<file path="config.mk">
export PLATFORM = ihp-sg13g2
export DESIGN_NAME = dac_spi_rx
export DESIGN_NICKNAME = d
export VERILOG_FILES = /design/src/rtl/dac_spi_rx.sv
export SDC_FILE = /design/constraint.sdc
export NUM_CORES = 1
export LEC_CHECK = 0
export BUFFER_PORTS_ARGS = -buffer_cell sg13g2_buf_2
export CORE_MARGIN = 17
export CORE_UTILIZATION = 51
export CTS_BUF_LIST = sg13g2_buf_16
export CTS_CLUSTER_SIZE = 7
export DETAILED_ROUTE_END_ITERATION = 16
export PLACE_DENSITY = 0.88
export SLEW_MARGIN = 0
export SYNTH_ARGS = -nofsm -noshare
export SYNTH_HDL_FRONTEND = slang
export SYNTH_SLANG_ARGS = --single-unit
</file>
<file path="constraint.sdc">
create_clock -name clk_i -period 1.2 [get_ports clk_i]
set_input_delay 0.24 -clock clk_i [delete_from_list [all_inputs] [get_ports clk_i]]
set_output_delay 0.24 -clock clk_i [all_outputs]
set_load 0.02 [all_outputs]
</file>
<file path="src/rtl/dac_spi_rx.sv">
// -----------------------------------------------------------------------------
// dac_spi_rx
// Receiving end of the DAC command link. Samples the three DAC SPI pins in the
// clk domain, reassembles 16-bit MSB-first frames and decodes them into
// channel / config / value fields.
//
// Ports
//   clk_i          system clock
//   reset_i        synchronous, active-high reset
//   cs_pin_i       chip select pin, active low
//   clk_pin_i      serial clock pin (data taken on its rising edge)
//   data_pin_i     serial data pin
//   strobe_o       one-cycle pulse: valid frame committed
//   axis_o         channel of the last valid frame (0=A, 1=B)
//   config_o       {buffered, gain, shutdown_n} of the last valid frame
//   value_o        value of the last valid frame
//   value_a_o      last committed value for channel A
//   value_b_o      last committed value for channel B
//   frame_error_o  one-cycle pulse: frame rejected
//   error_count_o  saturating count of rejected frames
// -----------------------------------------------------------------------------
module dac_spi_rx #(
    parameter bit         CHECK_CONFIG  = 1'b1,
    parameter logic [2:0] EXPECT_CONFIG = 3'b111
) (
    input  logic        clk_i,
    input  logic        reset_i,
    input  logic        cs_pin_i,
    input  logic        clk_pin_i,
    input  logic        data_pin_i,
    output logic        strobe_o,
    output logic        axis_o,
    output logic [2:0]  config_o,
    output logic [11:0] value_o,
    output logic [11:0] value_a_o,
    output logic [11:0] value_b_o,
    output logic        frame_error_o,
    output logic [7:0]  error_count_o
);

    localparam logic [0:0] S_IDLE   = 1'b0;
    localparam logic [0:0] S_ACTIVE = 1'b1;

    localparam logic [4:0] BITS_FRAME = 5'd16;
    localparam logic [4:0] BITS_SAT   = 5'd17;

    // Saturating 8-bit increment for the error counter.
    function automatic logic [7:0] sat_inc8(input logic [7:0] v);
        if (v == 8'hFF) begin
            return v;
        end else begin
            return v + 8'd1;
        end
    endfunction

    // Input synchronizers and edge-history flops.
    logic cs_s1_q, cs_s2_q, cs_hist_q;
    logic sck_s1_q, sck_s2_q, sck_hist_q;
    logic dat_s1_q, dat_s2_q;

    // flushed_q marks that the synchronizer no longer holds reset values;
    // armed_q is set once cs has really been sampled high after reset, so the
    // artificial 1->0 transition seen when reset releases with cs low is not
    // mistaken for the start of a frame.
    logic flushed_q;
    logic armed_q;

    logic [0:0]  state_q, state_d;
    logic [4:0]  count_q, count_d;
    logic [15:0] shift_q, shift_d;

    logic        strobe_q, strobe_d;
    logic        frame_error_q, frame_error_d;
    logic        axis_q, axis_d;
    logic [2:0]  config_q, config_d;
    logic [11:0] value_q, value_d;
    logic [11:0] value_a_q, value_a_d;
    logic [11:0] value_b_q, value_b_d;
    logic [7:0]  error_count_q, error_count_d;

    logic cs_fall_s, cs_rise_s, sck_rise_s;
    logic cfg_ok_s;
    logic commit_s, reject_s;

    assign cs_fall_s  = armed_q & cs_hist_q & ~cs_s2_q;
    assign cs_rise_s  = ~cs_hist_q & cs_s2_q;
    assign sck_rise_s = sck_s2_q & ~sck_hist_q;

    // Config field of the frame currently held in the shift register.
    assign cfg_ok_s = (CHECK_CONFIG == 1'b0) || (shift_q[14:12] == EXPECT_CONFIG);

    // Frame-assembly FSM: next state, bit counter, shift register and verdict.
    always_comb begin
        state_d  = state_q;
        count_d  = count_q;
        shift_d  = shift_q;
        commit_s = 1'b0;
        reject_s = 1'b0;
        case (state_q)
            S_IDLE: begin
                if (cs_fall_s) begin
                    state_d = S_ACTIVE;
                    // A serial-clock rise coincident with CS fall is bit 0.
                    if (sck_rise_s) begin
                        count_d = 5'd1;
                        shift_d = {15'd0, dat_s2_q};
                    end else begin
                        count_d = 5'd0;
                        shift_d = 16'd0;
                    end
                end else begin
                    state_d = S_IDLE;
                end
            end
            S_ACTIVE: begin
                // CS rise wins over a coincident serial-clock rise.
                if (cs_rise_s) begin
                    state_d = S_IDLE;
                    if ((count_q == BITS_FRAME) && cfg_ok_s) begin
                        commit_s = 1'b1;
                    end else begin
                        reject_s = 1'b1;
                    end
                end else if (sck_rise_s) begin
                    shift_d = {shift_q[14:0], dat_s2_q};
                    count_d = (count_q == BITS_SAT) ? count_q : (count_q + 5'd1);
                end else begin
                    state_d = S_ACTIVE;
                end
            end
            default: begin
                state_d = S_IDLE;
                count_d = 5'd0;
                shift_d = 16'd0;
            end
        endcase
    end

    // Output register next values: decode on commit, count on reject.
    always_comb begin
        strobe_d      = commit_s;
        frame_error_d = reject_s;
        axis_d        = axis_q;
        config_d      = config_q;
        value_d       = value_q;
        value_a_d     = value_a_q;
        value_b_d     = value_b_q;
        if (commit_s) begin
            axis_d   = shift_q[15];
            config_d = shift_q[14:12];
            value_d  = shift_q[11:0];
            if (shift_q[15]) begin
                value_b_d = shift_q[11:0];
            end else begin
                value_a_d = shift_q[11:0];
            end
        end else begin
            value_d = value_q;
        end
        if (reject_s) begin
            error_count_d = sat_inc8(error_count_q);
        end else begin
            error_count_d = error_count_q;
        end
    end

    // All state: synchronizers, FSM and output registers.
    always_ff @(posedge clk_i) begin
        if (reset_i) begin
            cs_s1_q       <= 1'b1;
            cs_s2_q       <= 1'b1;
            cs_hist_q     <= 1'b1;
            sck_s1_q      <= 1'b0;
            sck_s2_q      <= 1'b0;
            sck_hist_q    <= 1'b0;
            dat_s1_q      <= 1'b0;
            dat_s2_q      <= 1'b0;
            flushed_q     <= 1'b0;
            armed_q       <= 1'b0;
            state_q       <= S_IDLE;
            count_q       <= 5'd0;
            shift_q       <= 16'd0;
            strobe_q      <= 1'b0;
            frame_error_q <= 1'b0;
            axis_q        <= 1'b0;
            config_q      <= 3'd0;
            value_q       <= 12'd0;
            value_a_q     <= 12'd0;
            value_b_q     <= 12'd0;
            error_count_q <= 8'd0;
        end else begin
            cs_s1_q       <= cs_pin_i;
            cs_s2_q       <= cs_s1_q;
            cs_hist_q     <= cs_s2_q;
            sck_s1_q      <= clk_pin_i;
            sck_s2_q      <= sck_s1_q;
            sck_hist_q    <= sck_s2_q;
            dat_s1_q      <= data_pin_i;
            dat_s2_q      <= dat_s1_q;
            flushed_q     <= 1'b1;
            armed_q       <= armed_q | (flushed_q & cs_s1_q);
            state_q       <= state_d;
            count_q       <= count_d;
            shift_q       <= shift_d;
            strobe_q      <= strobe_d;
            frame_error_q <= frame_error_d;
            axis_q        <= axis_d;
            config_q      <= config_d;
            value_q       <= value_d;
            value_a_q     <= value_a_d;
            value_b_q     <= value_b_d;
            error_count_q <= error_count_d;
        end
    end

    assign strobe_o      = strobe_q;
    assign frame_error_o = frame_error_q;
    assign axis_o        = axis_q;
    assign config_o      = config_q;
    assign value_o       = value_q;
    assign value_a_o     = value_a_q;
    assign value_b_o     = value_b_q;
    assign error_count_o = error_count_q;

endmodule

</file>
=== Word-level counts from Yosys, hierarchy flattened ===
Index checks and enable logic that the tools add are counted.
W data, S select, Z words.

* $add $sub $neg: 2
* Reduce and logical (&&, ||, !) cells: 6
* Bitwise logic cells: 12
* Equal/unequal tests: 8
* Mux-type cells: 21

{| class="wikitable"
|+ Operator list
! cell !! number
|-
| $mux W16 || 3
|-
| $pmux W16 S2 || 1
|-
| $mux W5 || 4
|-
| $mux W1 || 11
|-
| $eq A5 B5 Y1 const B || 2
|-
| $pmux W5 S2 || 1
|-
| $add A8 B1 Y8 const B || 1
|-
| $eq A8 B8 Y1 const B || 1
|-
| $ne A2 B2 Y1 const B || 3
|-
| $not A1 Y1 || 6
|-
| $reduce_and A2 Y1 || 3
|-
| $add A5 B1 Y5 const B || 1
|-
| $and A1 B1 Y1 || 5
|-
| $reduce_and A4 Y1 || 1
|-
| $eq A3 B3 Y1 const B || 1
|-
| $reduce_and A3 Y1 || 1
|-
| $ne A2 B1 Y1 const B || 1
|-
| $pmux W1 S2 || 1
|-
| $logic_and A1 B1 Y1 || 1
|-
| $or A1 B1 Y1 || 1
|}

* Logic and storage cells: 70
* Input bits: 5
* Output and inout port bits: 50
* Register bits: 82

=== Depth between registers and ports, before layout ===
Gate-level depths: netlist (run 1).

* Depth in word-level cells: 6
* Gate-level depth with buffers: 7

=== Worst setup path after synthesis (run 1) ===
No wires, ideal clock.

* Path type: register to register
* Start point: reg count_q[2]
* End point: reg value_a_q[2] (netlist: value_a_o[2])
* Path buffers: 2
* Path slack: 0.032 ns
* Library setup time: 0.122 ns
* Arrival: 1.046 ns
* Stages on the path, launching flop included: 7
* Cell sequence: dfrbpq_1 -> or2_1 -> or4_1 -> buf_2 -> nor3_2 -> buf_8 -> mux2_1

* Word-level cells in the longest chain between the ends: 6

{| class="wikitable"
|+ Ends and longest elaborated chain
! element !! RTL line !! text
|-
| from (decl) || 69 || <nowiki>logic [4:0] count_q, count_d;</nowiki>
|-
| from (signal assigned) || 203 || <nowiki>count_q <= count_d;</nowiki>
|-
| $eq A5 B5 Y1 || 119 || <nowiki>if ((count_q == BITS_FRAME) && cfg_ok_s) begin</nowiki>
|-
| $logic_and A1 B1 Y1 || 119 ||
|-
| $mux W1 || 119 ||
|-
| $mux W1 || 117 || <nowiki>if (cs_rise_s) begin</nowiki>
|-
| $mux W1 || 99 || <nowiki>case (state_q)</nowiki>
|-
| $reduce_and A2 Y1 (no line) || n/a ||
|-
| to (signal assigned) || 210 || <nowiki>value_a_q <= value_a_d;</nowiki>
|-
| to (decl) || 77 || <nowiki>logic [11:0] value_a_q, value_a_d;</nowiki>
|}

Every way passes these cells.
A chain may end at the register's enable or synchronous reset.

=== Worst setup path in the final report (run 1) ===
* Start point: reg count_q[1]
* End point: reg value_a_q[7] (netlist: value_a_o[7])

Same word-level chain as after synthesis.

==> results.py, run 1 <==
metrics = {
    "sta": {
        "setup_viol": 0,
        "relSlewSlack": 0.909,
        "maxSlewViolCount": 0,
        "fmax_mhz": 882,
        "fin_crit_ps": 1130,
        "finalHoldViolations": 0,
        "grt_setup_unrepaired": "yes",
        "finClkSkew_ps": 5.42,
        "finalCritPeriodShare": 0.945,
        "tightest_slew_ps": 227,
        "drv_fanout": 1,
        "fin_ws_ps": 66.3,
    },
    "yosys": {
        "yosys.area_share.simple": 0.206,
        "yosysWarnings": 1,
        "synth_compound_area_frac": 0.0851,
        "yosys.area_share.xor_xnor": 0,
        "ys_types": 25,
        "syn_area_um2": 6950,
        "syn-mean-instance-area_um2": 18.8,
        "synth_comb_area_leader": "simple AND/OR/NAND/NOR gates",
        "muxShareOfSynthArea": 0.0784,
        "syn_inst": 369,
        "synth_top_area_frac": 0.578,
        "synth-seq-cells": 82,
        "yosysMostFrequentCell": "dfrbpq_1",
        "synth_area_leaders": "dfrbpq_1 (58%), mux2_1 (7.8%), nor2b_1 (6.1%), a21oi_1 (4.6%), nand3_1 (4.3%)",
        "ys_top_cells_by_count": "dfrbpq_1 (82), nor2b_1 (47), a21oi_1 (35)",
        "synth_top_area_cell": "dfrbpq_1",
        "synthFlopType": "dfrbpq_1",
        "ys_seq_area_frac": 0.578,
    },
    "finish": {
        "drive_above_1_share": 0.169,
        "finalNetCount": 554,
        "antenna_cells": 0,
        "fillers": 552,
        "final_cell_area_um2": 9090,
        "area_growth_syn_to_layout_pct": 30.8,
    },
    "floorplan": {
        "pin_count": 55,
        "dieArea_um2": 22700,
        "start_util": 0.527,
        "core.rowCount": 30,
        "dieWidth_um": 151,
        "core-area_um2": 13200,
        "nWellTaps": 0,
        "die_h_um": 151,
    },
    "setup_path": {
        "crit_fanout": 8,
        "path_class": "register to register",
        "crit_start": "count_q[1]$_SDFFE_PP0P_",
        "worst_setup_path_start_kind": "register",
        "r2r-start": "count_q[1]$_SDFFE_PP0P_",
        "required_ps": 1290,
        "critPathCaptureType": "register",
        "critPathArrivalTime_ps": 1230,
    },
    "outcome": {
        "outcome": "finished, violations left",
        "violations": "fanout limit",
    },
    "cts": {
        "numCtsBuffers": 17,
        "numClockSinks": 82,
        "cts-htree-levels": 4,
        "clkTransAtPathRegs_ps": 20,
        "cts_root_buf": "buf_16",
        "cts_buffer_depth": 2,
        "cts_tree": "done",
        "cts_hold_buf": 0,
        "clock_latency_ps": 210,
    },
    "global_routing": {
        "grt_pass1_wl_mm": 20.7,
        "grt_use_metal2": 0.215,
        "grt_max_degree": 17,
        "antenna_found_initial": 0,
        "metal3_usage": 0.115,
        "use_metal4": 0.00530,
        "first_global_vias": 3204,
        "grt_usage": 0.0808,
        "gr-max-usage-layer": "Metal2",
        "grt-ovfl-total": 0,
    },
    "drt": {
        "drtAntennaViolNets": 0,
        "drc_errors": 0,
        "drt_wl_total_mm": 12.9,
        "drt_pass1_iterations": 4,
        "routedWlPerCell_um": 23.1,
        "vias": 3141,
        "dr.first_iter.drc_count": 255,
        "via_per_inst": 5.60,
    },
    "place": {
        "gp_congestion": 0.457,
        "portBuffers": 54,
        "hpwlAfterDp_mm": 9.59,
        "place_area_um2": 8210,
        "dp_worst_setup_slack_ps": -5.58,
    },
    "power": {
        "vdd_ir_drop_max_mv": 7.14,
        "power.total_w": 0.00679,
        "p_leak_nw": 325,
        "power_density_nw_per_um2": 747,
    },
    "flow_run": {
        "cap_viol_max_count": 0,
    },
    "min_path": {
        "holdCritPathClass": "input pin to register",
        "hp-start": "data_pin_i",
    },
}
metrics by stage:
stage / instances / TNS [ps] / util / hold slack, ps
after floorplan: 450 / 0 / - / 246
after global placement: 530 / 0 / 0.623 / 251
after detailed placement: 530 / -6.88 / 0.623 / 251
after CTS: 561 / 0 / 0.688 / 176
after global routing: 561 / -9.14 / 0.690 / 171
final: 561 / 0 / 0.690 / 181
metal layers:
| metal | part of all wire | wire, µm |
|---|---|---|
| Metal3 | 0.41 | 5270 |
| Metal4 | 0.069 | 894 |
| Metal5 | 0.00085 | 11 |
| Metal2 | 0.52 | 6780 |
cell families after synthesis:
kind of cell	count (synthesis)
flip-flops	82
other	1
multiplexers	30
AND/OR/NAND/NOR	150
AO/OA/AOI/OAI	63
buffers and inverters	43
cells in the final DEF, fill, tap and decap left out, types with 2 or more instances in the layout:
| cell | netlist | final |
|---|---|---|
| nand2_1 | 10 | 9 |
| mux2_1 | 30 | 30 |
| o21ai_1 | 21 | 21 |
| or2_1 | 7 | 7 |
| a21o_1 | 2 | 2 |
| or4_1 | 7 | 7 |
| a21oi_1 | 35 | 35 |
| tiehi | 1 | 82 |
| nor2_1 | 10 | 10 |
| nand3_1 | 33 | 33 |
| nand2b_2 | 0 | 2 |
| nand2b_1 | 5 | 3 |
| dfrbpq_1 | 82 | 82 |
| nor3_1 | 3 | 3 |
| nor4_1 | 6 | 6 |
| buf_8 | 3 | 2 |
| buf_4 | 0 | 2 |
| nand4_1 | 19 | 19 |
| nor2b_1 | 47 | 47 |
| a22oi_1 | 4 | 4 |
| buf_16 | 0 | 17 |
| buf_1 | 25 | 41 |
| inv_1 | 9 | 23 |
| buf_2 | 6 | 69 |
power breakdown:
part	switching (W)	internal (W)
Combinational	0.0000860	0.0000277
Clock	0.000888	0.00208
Sequential	0.00000367	0.00371
worst paths after layout:
check	end	slack (ps)	depth (start not counted)
worst min-delay path	dat_s1_q$_SDFF_PP0_	180	2
worst min register to register	dat_s2_q$_SDFF_PP0_	260	1
worst max-delay path	value_a_o[7]$_SDFFE_PP0P_	70	6
worst max register to register	value_a_o[7]$_SDFFE_PP0P_	70	6
critical path, cell delays in order, from the launching register on:
cell      delay (ps)
dfrbpq_1         180
nand2b_2         140
or4_1            250
nor3_2           100
buf_8            110
buf_8             90
mux2_1           160
flip-flops by register name, indices dropped and copies added, names as in the netlist, 3 cells and up:
| register | flops |
|---|---|
| shift_q | 16 |
| value_a_o | 12 |
| value_b_o | 12 |
| value_o | 12 |
| error_count_o | 8 |
| count_q | 5 |
| config_o | 3 |
layout make-up:
class | instances | area [µm²] | area share
clock inverter | 14 | 76.2 | 0.00838
clock buffer | 17 | 771 | 0.0848
sequential | 82 | 4020 | 0.442
tie | 82 | 595 | 0.0655
inverter | 9 | 49.0 | 0.00539
timing repair buffer | 114 | 1000 | 0.110
multi-input combinational | 243 | 2580 | 0.284
repair_timing:
item	in CTS	in global routing
resized for setup	2	9
setup buffers	0	0
setup endpoints to repair	8	33
pin swaps	0	2
(Power assumes the default switching activity.)
==> run 2, diff against run 1 <==
Settings changed: CORE_UTILIZATION 51 to 57, PLACE_DENSITY 0.88 to 0.93.
Clock period 1.2 ns to 1.3 ns, I/O delays scaled along.
==> results.py, run 2 (synthesis results as in run 1) <==
metrics = {
    "cts": {
        "cts_buffer_depth": 2,
        "cts-htree-levels": 4,
        "cts_root_buf": "buf_16",
        "cts_tree": "done",
        "numCtsBuffers": 17,
        "numClockSinks": 82,
        "clkTransAtPathRegs_ps": 20,
        "clock_latency_ps": 210,
    },
    "setup_path": {
        "path_class": "register to register",
        "crit_start": "count_q[1]$_SDFFE_PP0P_",
        "required_ps": 1380,
        "crit_fanout": 8,
        "critPathCaptureType": "register",
        "r2r-start": "count_q[1]$_SDFFE_PP0P_",
        "critPathArrivalTime_ps": 1350,
        "worst_setup_path_start_kind": "register",
    },
    "outcome": {
        "violations": "fanout limit",
        "outcome": "finished, violations left",
    },
    "global_routing": {
        "first_global_vias": 3374,
        "grt_max_degree": 17,
        "antenna_found_initial": 0,
        "grt_usage": 0.102,
        "grt-ovfl-total": 0,
        "grt_pass1_wl_mm": 24.0,
    },
    "floorplan": {
        "core.rowCount": 28,
        "core-area_um2": 11600,
        "nWellTaps": 0,
        "dieWidth_um": 144,
        "dieArea_um2": 20900,
        "die_h_um": 144,
        "pin_count": 55,
        "start_util": 0.597,
    },
    "place": {
        "hpwlAfterDp_mm": 9.85,
        "portBuffers": 54,
        "place_area_um2": 8160,
        "gp_congestion": 0.504,
    },
    "sta": {
        "tightest_slew_ps": 226,
        "fin_crit_ps": 1280,
        "fin_setup_tns_ps": 0,
        "fmax_mhz": 782,
        "finalCritPeriodShare": 0.984,
        "maxSlewViolCount": 0,
        "relSlewSlack": 0.910,
        "drv_fanout": 1,
        "finalHoldViolations": 0,
        "finClkSkew_ps": 7.12,
        "setup_viol": 0,
    },
    "drt": {
        "drt_pass1_iterations": 5,
        "dr.first_iter.drc_count": 388,
        "routedWlPerCell_um": 28.3,
        "vias": 3515,
        "drc_errors": 0,
        "drt_wl_total_mm": 15.8,
        "via_per_inst": 6.30,
        "drtAntennaViolNets": 0,
    },
    "power": {
        "vdd_ir_drop_max_mv": 8.90,
        "power.total_w": 0.00630,
        "power_density_nw_per_um2": 695,
        "p_leak_nw": 239,
    },
    "finish": {
        "area_growth_syn_to_layout_pct": 30.6,
        "fillers": 386,
        "layout_common_cells": "dfrbpq_1 (82), tiehi (82), buf_2 (64)",
        "finalNetCount": 551,
        "antenna_cells": 0,
        "regArea_um2": 4020,
        "regMostFlops": "shift_q",
        "finish.utilization": 0.780,
        "multi_input_area_um2": 2590,
        "largest_register_ffs": 16,
        "drive_above_1_share": 0.167,
        "final_cell_area_um2": 9080,
    },
    "min_path": {
        "hp-start": "data_pin_i",
        "holdCritPathClass": "input pin to register",
    },
    "flow_run": {
        "cap_viol_max_count": 0,
    },
}
run 2: changes by cell type in the layout (fill, tap and decap cells not counted):
cell	delta
nor4_2	+1
nor4_1	-1
buf_8	-1
buf_4	+3
buf_2	-5
run 2: per-layer routing:
metal   GRT usage  vias up  wire [µm]
Metal2      0.290     1593       8360
Metal4     0.0127        3       1750
Metal1          -     1648          -
Metal5          0        -          6
Metal3      0.127      271       5690
run 2: power by group:
| group | total, W | internal, W | switching [W] |
|---|---|---|---|
| combinational | 0.000112 | 0.0000254 | 0.0000865 |
| clock | 0.00276 | 0.00192 | 0.000848 |
| sequential | 0.00343 | 0.00342 | 0.00000389 |
run 2: metrics by stage:
stage                     hold slack (ps)  cells  setup slack [ps]
after floorplan                       246    450               132
after global placement                251    525               111
after detailed placement              248    525              18.0
after CTS                             202    556              2.49
after global routing                  197    558             -59.3
final                                 201    558              21.0
run 2: worst max-delay path, stage by stage, from the launching register on:
cell and delay, ps:
dfrbpq_1 220, nand2b_2 170, nor4_2 230, buf_2 150, buf_2 140, nand3_1 120, a21oi_1 110
run 2: layout make-up:
type / instances / area share
clock buffers: 17 / 0.0850
flip-flops and latches: 82 / 0.443
multi-input cells: 243 / 0.286
inverters: 9 / 0.00540
repair buffers: 111 / 0.107
clock inverters: 14 / 0.00840
tie cells: 82 / 0.0656
run 2: final timing paths:
check / to / cells past startpoint / slack (ps)
min: dat_s1_q$_SDFF_PP0_ / 2 / 200
max reg2reg: value_o[9]$_SDFFE_PP0P_ / 6 / 20
min reg2reg: dat_s2_q$_SDFF_PP0_ / 1 / 250
max: value_o[9]$_SDFFE_PP0P_ / 6 / 20
run 2: timing repair:
action                     4_1_cts  5_1_grt
setup buffers                    0        2
gates resized for setup          2       12
pin swaps                        0        3
setup endpoints to repair        3       45
gates cloned                     0        0
hold buffers                     0        0
==> run 3, diff against run 2 <==
Settings changed: CAP_MARGIN set to 10, CORE_UTILIZATION 57 to 45, PLACE_DENSITY 0.93 to 0.77.
==> results.py, run 3 (synthesis results as in run 1) <==
metrics = {
    "outcome": {
        "violations": "fanout limit",
        "outcome": "finished, violations left",
    },
    "setup_path": {
        "reg2reg_depth": 5,
        "rrSetupSlack_ps": 100,
        "crit_fanout": 8,
        "critPathArrivalTime_ps": 1300,
        "path_buf_inv": 1,
        "crit_slowest_cell": "or4_1",
        "critPathMaxStageDelay_ps": 230,
        "crit_chain": "nand2b_2, or4_1, nor3_2, buf_2, mux2_1",
        "required_ps": 1400,
        "path_class": "register to register",
        "r2r-start": "count_q[1]$_SDFFE_PP0P_",
        "critPathTopFamily": "simple AND/OR/NAND/NOR gates",
        "r2r-end": "value_a_o[6]$_SDFFE_PP0P_",
        "worst_setup_path_start_kind": "register",
        "critPathCaptureType": "register",
    },
    "power": {
        "vdd_ir_drop_max_mv": 22.7,
        "p_leak_nw": 426,
        "power.total_w": 0.00627,
        "power_density_nw_per_um2": 688,
    },
    "sta": {
        "tightest_slew_ps": 223,
        "grt_setup_unrepaired": "no",
        "drv_fanout": 1,
        "whs_ps": 190,
        "fin_setup_tns_ps": 0,
        "finClkSkew_ps": 20.1,
        "setup_viol": 0,
        "relSlewSlack": 0.911,
        "maxSlewViolCount": 0,
        "finalCritPeriodShare": 0.925,
        "finalHoldViolations": 0,
        "fin_crit_ps": 1200,
        "fmax_mhz": 832,
    },
    "cts": {
        "cts_hold_buf": 0,
        "cts_buffer_depth": 2,
        "clkTransAtPathRegs_ps": 20,
        "numCtsBuffers": 17,
        "clock_latency_ps": 220,
        "cts_tree": "done",
        "numClockSinks": 82,
        "cts_root_buf": "buf_16",
        "cts-htree-levels": 4,
    },
    "global_routing": {
        "grt_max_degree": 17,
        "grt_pass1_wl_mm": 20.1,
        "grt_usage": 0.0703,
        "grt_use_metal2": 0.186,
        "antenna_found_initial": 0,
        "metal3_usage": 0.102,
        "grt-ovfl-total": 0,
        "use_metal4": 0.00238,
        "gr-max-usage-layer": "Metal2",
        "first_global_vias": 3164,
    },
    "place": {
        "place_area_um2": 8220,
        "hpwlAfterDp_mm": 9.30,
        "gp_congestion": 0.465,
        "portBuffers": 54,
    },
    "min_path": {
        "holdCritPathClass": "input pin to register",
        "hp-start": "data_pin_i",
        "min_to": "dat_s1_q$_SDFF_PP0_",
        "whs_path_depth": 2,
    },
    "finish": {
        "regMostFlops": "shift_q",
        "layout_common_cells": "dfrbpq_1 (82), tiehi (82), buf_2 (62)",
        "largest_register_ffs": 16,
        "area_growth_syn_to_layout_pct": 31.2,
        "final_cell_area_um2": 9120,
        "antenna_cells": 0,
        "drive_above_1_share": 0.161,
        "finalNetCount": 553,
    },
    "drt": {
        "vias": 3117,
        "via_per_inst": 5.57,
        "drc_errors": 0,
        "routedWlPerCell_um": 22.3,
        "dr.first_iter.drc_count": 138,
        "drt_wl_total_mm": 12.5,
        "drt_pass1_iterations": 4,
        "drtAntennaViolNets": 0,
    },
    "floorplan": {
        "start_util": 0.464,
        "dieArea_um2": 25000,
        "core.rowCount": 32,
        "dieWidth_um": 158,
        "pin_count": 55,
        "nWellTaps": 0,
        "core-area_um2": 15000,
        "die_h_um": 158,
    },
    "flow_run": {
        "cap_viol_max_count": 0,
    },
}
## run 3: per-layer routing
layer / wire, µm / vias up
Metal5: 0 / -
Metal4: 532 / 0
Metal3: 5130 / 92
Metal2: 6850 / 1370
Metal1: - / 1655
## run 3: worst max-delay path by stage
stage                                        from                        end  slack (ps)  cells after the start
after floorplan           count_q[2]$_SDFFE_PP0P_  value_a_o[2]$_SDFFE_PP0P_         130                      6
after global placement    count_q[1]$_SDFFE_PP0P_   value_o[10]$_SDFFE_PP0P_         100                      6
after detailed placement  count_q[1]$_SDFFE_PP0P_   value_o[11]$_SDFFE_PP0P_          30                      6
after CTS                 count_q[1]$_SDFFE_PP0P_   config_o[0]$_SDFFE_PP0P_          40                      6
after global routing      count_q[1]$_SDFFE_PP0P_   value_o[11]$_SDFFE_PP0P_           6                      6
final                     count_q[1]$_SDFFE_PP0P_  value_a_o[6]$_SDFFE_PP0P_         100                      5
## run 3: power breakdown
part           total (W)  switching, W  internal [W]
registers        0.00343    0.00000356       0.00342
logic           0.000109     0.0000781     0.0000308
clock network    0.00274      0.000820       0.00192
total            0.00627      0.000901       0.00537
## run 3: stage by stage
stage,setup WS (ps),instances,util
floorplan,132,450,-
global placement,95.0,527,0.549
detailed placement,33.6,527,0.549
CTS,37.6,558,0.605
global route,5.62,560,0.609
finish,98.1,560,0.609
## run 3: final cells by class
| cell class | instances | area (µm²) |
|---|---|---|
| clock buffer | 17 | 771 |
| clock inverter | 14 | 76.2 |
| tie | 82 | 595 |
| timing repair buffer | 113 | 1020 |
| multi-input combinational | 243 | 2590 |
| fill | 761 | 5860 |
| sequential | 82 | 4020 |
| inverter | 9 | 49.0 |
## run 3: repair_timing
item / 4_1_cts / 5_1_grt
endpoints found under the setup margin: 1 / 19
setup buffers: 0 / 2
endpoints found under the hold margin: 0 / 0
gates resized for setup: 1 / 8
pin swaps: 0 / 2
